==> src/rtl/can_acceptance_filter.sv <==
// CAN standard-identifier acceptance filter.
// Assembles the 11-bit identifier and the RTR bit from the destuffed receive
// bit stream, then compares the identifier against a mask/code pair.
// The mask/code pair is captured at start of frame.
// The block issues one accept or reject pulse per completed identifier and
// keeps saturating statistics of both outcomes.
module can_acceptance_filter #(
    parameter int ID_W  = 11,
    parameter int CNT_W = 8
) (
    input  logic             clk,
    input  logic             reset,
    input  logic             sof,
    input  logic             bit_valid,
    input  logic             rx_bit,
    input  logic             frame_end,
    input  logic [ID_W-1:0]  mask_param,
    input  logic [ID_W-1:0]  code_param,
    output logic [ID_W-1:0]  rx_id,
    output logic             rx_rtr,
    output logic             id_valid,
    output logic             match,
    output logic             accept,
    output logic             reject,
    output logic             busy,
    output logic [CNT_W-1:0] accept_cnt,
    output logic [CNT_W-1:0] reject_cnt
);

    localparam int BC_W = $clog2(ID_W + 1);

    typedef enum logic [1:0] {
        IDLE,
        ID,
        RTR,
        WAIT_EOF
    } state_t;

    state_t           state;
    state_t           state_next;
    logic [BC_W-1:0]  bit_cnt;
    logic [ID_W-1:0]  shift_reg;
    logic [ID_W-1:0]  mask_shadow;
    logic [ID_W-1:0]  code_shadow;
    logic             last_id_bit;
    logic             decide;
    logic             id_hit;

    // The final identifier bit is the one that arrives while the counter shows ID_W-1.
    assign last_id_bit = (bit_cnt == BC_W'(ID_W - 1));
    // A frame_end in the same cycle as the RTR bit aborts the frame, so no decision is made.
    assign decide      = (state == RTR) && bit_valid && !sof && !frame_end;
    assign id_hit      = ((shift_reg ^ code_shadow) & mask_shadow) == '0;
    assign busy        = (state != IDLE);

    // State register.
    // NOTE: clocked state uses non-blocking (<=) so every flop samples pre-edge values.
    always_ff @(posedge clk) begin
        if (reset) begin
            state <= IDLE;
        end else begin
            state <= state_next;
        end
    end

    // Next-state logic. sof restarts the frame from any state and takes priority over frame_end.
    // NOTE: state_next gets its default first, so always_comb cannot infer a latch.
    always_comb begin
        state_next = state;
        if (sof) begin
            state_next = ID;
        end else begin
            unique case (state)
                IDLE:     state_next = IDLE;
                ID: begin
                    if (frame_end)                      state_next = IDLE;
                    else if (bit_valid && last_id_bit)  state_next = RTR;
                end
                RTR: begin
                    if (frame_end)      state_next = IDLE;
                    else if (bit_valid) state_next = WAIT_EOF;
                end
                WAIT_EOF: begin
                    if (frame_end) state_next = IDLE;
                end
                default:  state_next = IDLE;
            endcase
        end
    end

    // Datapath: capture the config, shift in identifier bits, and register the
    // decision and statistics.
    always_ff @(posedge clk) begin
        if (reset) begin
            bit_cnt     <= '0;
            shift_reg   <= '0;
            mask_shadow <= '0;
            code_shadow <= '0;
            rx_id       <= '0;
            rx_rtr      <= 1'b0;
            match       <= 1'b0;
            id_valid    <= 1'b0;
            accept      <= 1'b0;
            reject      <= 1'b0;
            accept_cnt  <= '0;
            reject_cnt  <= '0;
        end else begin
            id_valid <= 1'b0;
            accept   <= 1'b0;
            reject   <= 1'b0;
            if (sof) begin
                // The bit that arrives with sof is the SOF bit itself, so it is not shifted in.
                mask_shadow <= mask_param;
                code_shadow <= code_param;
                bit_cnt     <= '0;
                shift_reg   <= '0;
            end else if (state == ID && bit_valid && !frame_end) begin
                shift_reg <= {shift_reg[ID_W-2:0], rx_bit};
                bit_cnt   <= bit_cnt + BC_W'(1);
            end else if (decide) begin
                rx_id    <= shift_reg;
                rx_rtr   <= rx_bit;
                match    <= id_hit;
                id_valid <= 1'b1;
                accept   <= id_hit;
                reject   <= !id_hit;
                if (id_hit && accept_cnt != '1) begin
                    accept_cnt <= accept_cnt + CNT_W'(1);
                end
                if (!id_hit && reject_cnt != '1) begin
                    reject_cnt <= reject_cnt + CNT_W'(1);
                end
            end
        end
    end

endmodule

==> config.mk <==
export PLATFORM = ihp-sg13g2
export DESIGN_NAME = can_acceptance_filter
export DESIGN_NICKNAME = d
export VERILOG_FILES = /design/src/rtl/can_acceptance_filter.sv
export SDC_FILE = /design/constraint.sdc
export NUM_CORES = 1
export LEC_CHECK = 0
export BUFFER_PORTS_ARGS = -buffer_cell sg13g2_buf_2
export CORE_ASPECT_RATIO = 0.9
export CORE_MARGIN = 20
export CORE_UTILIZATION = 59
export DETAILED_ROUTE_END_ITERATION = 6
export PLACE_DENSITY = 0.85
export SLEW_MARGIN = 30
export SYNTH_ARGS = -nofsm -noshare
export SYNTH_HDL_FRONTEND = slang
export SYNTH_SLANG_ARGS = --single-unit
==> constraint.sdc <==
create_clock -name clk -period 4 [get_ports clk]
set_clock_uncertainty 0.2 [all_clocks]
set_input_delay 0.4 -clock clk [delete_from_list [all_inputs] [get_ports clk]]
set_output_delay 0.4 -clock clk [all_outputs]
set_load 0.02 [all_outputs]
==> flow_metrics.env <==
export IMPL_io_pins=61
export IMPL_powerDensity_nw_per_um2=197
export IMPL_clkTransAtPathRegs_ns=0.03
export IMPL_crit_path_start_kind="register"
export IMPL_drc=0
export IMPL_worstSetupEndpointType="register"
export IMPL_vias_per_cell=5.44
export IMPL_synth_seq_area_share=0.550
export IMPL_gp_congestion=0.524
export IMPL_fin_ws_ns=2.34
export IMPL_cts_root_buf="buf_4"
export IMPL_setup_violations=0
export IMPL_grt_overflow=0
export IMPL_numClockSinks=71
export IMPL_crit_arrival_ns=1.67
export IMPL_ir_drop_mv=1.42
export IMPL_rows=25
export IMPL_synth_top_area_share=0.550
export IMPL_cts_resized=0
export IMPL_slew_limit_headroom=0.784
export IMPL_antenna_found_initial=0
export IMPL_n_fill_cell=432
export IMPL_period_minus_slack_ns=1.66
export IMPL_max_freq_mhz=604
export IMPL_track_usage=0.0786
export IMPL_post_synth_top_area_cell="dfrbpq_1"
export IMPL_dpl_hpwl_um=8940
export IMPL_clockBufferDepth=2
export IMPL_critPathKind="reg2reg"
export IMPL_final_hold_violation_count=0
export IMPL_slew_viol_final=0
export IMPL_ys_warn_count=1
export IMPL_cts_buffers=17
export IMPL_syn_avg_cell_area_sq_um=16.5
export IMPL_drt_iter0_drc=175
export IMPL_yosys_cell_types_count=25
export IMPL_grt_pass1_wl_um=18400
export IMPL_synth_most_common_cell="nand2_1"
export IMPL_yosys_top_cells_count="nand2_1 (80), dfrbpq_1 (71), a21oi_1 (59), nand2b_1 (24), buf_1 (23)"
export IMPL_num_antenna_cells=0
export IMPL_syn_cell_area_sq_um=6320
export IMPL_rsz0062_at_grt="false"
export IMPL_htree_levels=4
export IMPL_syn2layout_area_growth_pct=24.1
export IMPL_tritoncts="done"
export IMPL_nWellTaps=0
export IMPL_dp_worst_setup_slack_ns=2.18
export IMPL_regArea_sq_um=3480
export IMPL_yosys_register_bits=71
export IMPL_cts_setup_buffers=0
export IMPL_clk_latency_ns=0.34
export IMPL_ant_nets=0
export IMPL_hold_buffers=0
export IMPL_p_leak_nw=197
export IMPL_synth_ff_type="dfrbpq_1"
export IMPL_wl_um=11500
export IMPL_numPortBuffers=60
export IMPL_total_power_mw=1.54
export IMPL_min_path_type="in2reg"
export IMPL_max_cap_viol_count=0
export IMPL_required_ns=4.02
export IMPL_die_height_um=138
export IMPL_start_util=0.617
export IMPL_coreArea_sq_um=10300
export IMPL_synth_area_top_cells="dfrbpq_1 (55%), nand2_1 (9.2%), a21oi_1 (8.5%), nand2b_1 (3.4%), mux2_1 (3.2%)"
export IMPL_dr_pass1_iters=4
export IMPL_worst_slew_pin_slew_ns=0.540
export IMPL_multi_input_comb_area_sq_um=2610
export IMPL_grt_max_degree=17
export IMPL_status="finished with violations"
export IMPL_drive_gt1_frac=0.146
export IMPL_worstPathMaxFanout=7
export IMPL_vias=2949
export IMPL_detail_route_wl_per_cell_um=21.2
export IMPL_violations="fanout limit"
export IMPL_die_w_um=149
export IMPL_grt_pass1_vias=3089
export IMPL_die_area_sq_um=20600
export IMPL_synthesis_instances=382
export IMPL_fin_crit_sh=0.414
export IMPL_setup_tns_ns=0
export IMPL_final_nets=563
export IMPL_fanout_violations=1
## placed cells by master (no fill, tap or decap), types with 6 or more instances in the layout
cell type,instances
mux2_1,11
buf_2,60
nor2b_1,11
a21oi_1,59
inv_1,19
xor2_1,13
nand2_1,80
nor3_1,7
buf_1,27
dfrbpq_1,71
nand2b_1,24
buf_8,16
and2_1,6
nand3_1,9
a22oi_1,8
nor2_1,20
nand4_1,9
tiehi,71
## cells by family after synthesis
group                  after synthesis  synth area share
AND/OR/NAND/NOR                    178             0.239
AO/OA/AOI/OAI                       73             0.109
flip-flops                          71             0.550
buffers and inverters               33            0.0350
XOR/XNOR                            15            0.0344
multiplexers                        11            0.0316
other                                1           0.00115
## area by class of cell
class / count / share of cell area
sequential: 71 / 0.443
multi-input combinational: 277 / 0.333
timing repair buffer: 87 / 0.0944
tie: 71 / 0.0657
clock buffer: 17 / 0.0500
inverter: 10 / 0.00694
clock inverter: 9 / 0.00625
## worst max-delay path, stage by stage (launching register included)
cell      delay [ns]
dfrbpq_1        0.22
xor2_1          0.11
a22oi_1         0.19
nand4_1         0.40
nor4_2          0.23
mux2_1          0.19
## metrics by stage
step	area (sq um)	util	instances	hold slack [ns]
floorplan	6830	-	452	0.0839
global placement	7400	0.722	516	0.0891
detailed placement	7400	0.722	516	0.0904
CTS	7840	0.765	542	0.0142
global route	7840	0.765	542	0.00969
finish	7840	0.765	542	0.0341
## per-layer routing
metal   wire length, um  track usage  vias up
Metal2             6110        0.198     1319
Metal5                0            0        -
Metal3             5140        0.124       47
Metal1                -            -     1583
Metal4              264            0        0
## final timing paths
| check | startpoint | endpoint | slack (ns) | cells after the start |
|---|---|---|---|---|
| setup / recovery | shift_reg[2]$_SDFFE_PP0P_ | accept_cnt[3]$_SDFFE_PP0P_ | 2.34 | 5 |
| hold / removal | frame_end | state[1]$_SDFFE_PP0P_ | 0.03 | 2 |
| setup reg to reg | shift_reg[2]$_SDFFE_PP0P_ | accept_cnt[3]$_SDFFE_PP0P_ | 2.34 | 5 |
| hold reg to reg | rx_rtr$_SDFFE_PP0P_ | rx_rtr$_SDFFE_PP0P_ | 0.10 | 2 |
## report_power, final
group | switching [mW] | internal, mW
sequential | 0.00593 | 0.974
clock | 0.191 | 0.308
combinational | 0.0398 | 0.0233
Note: power is estimated with default switching activity, not from simulation.
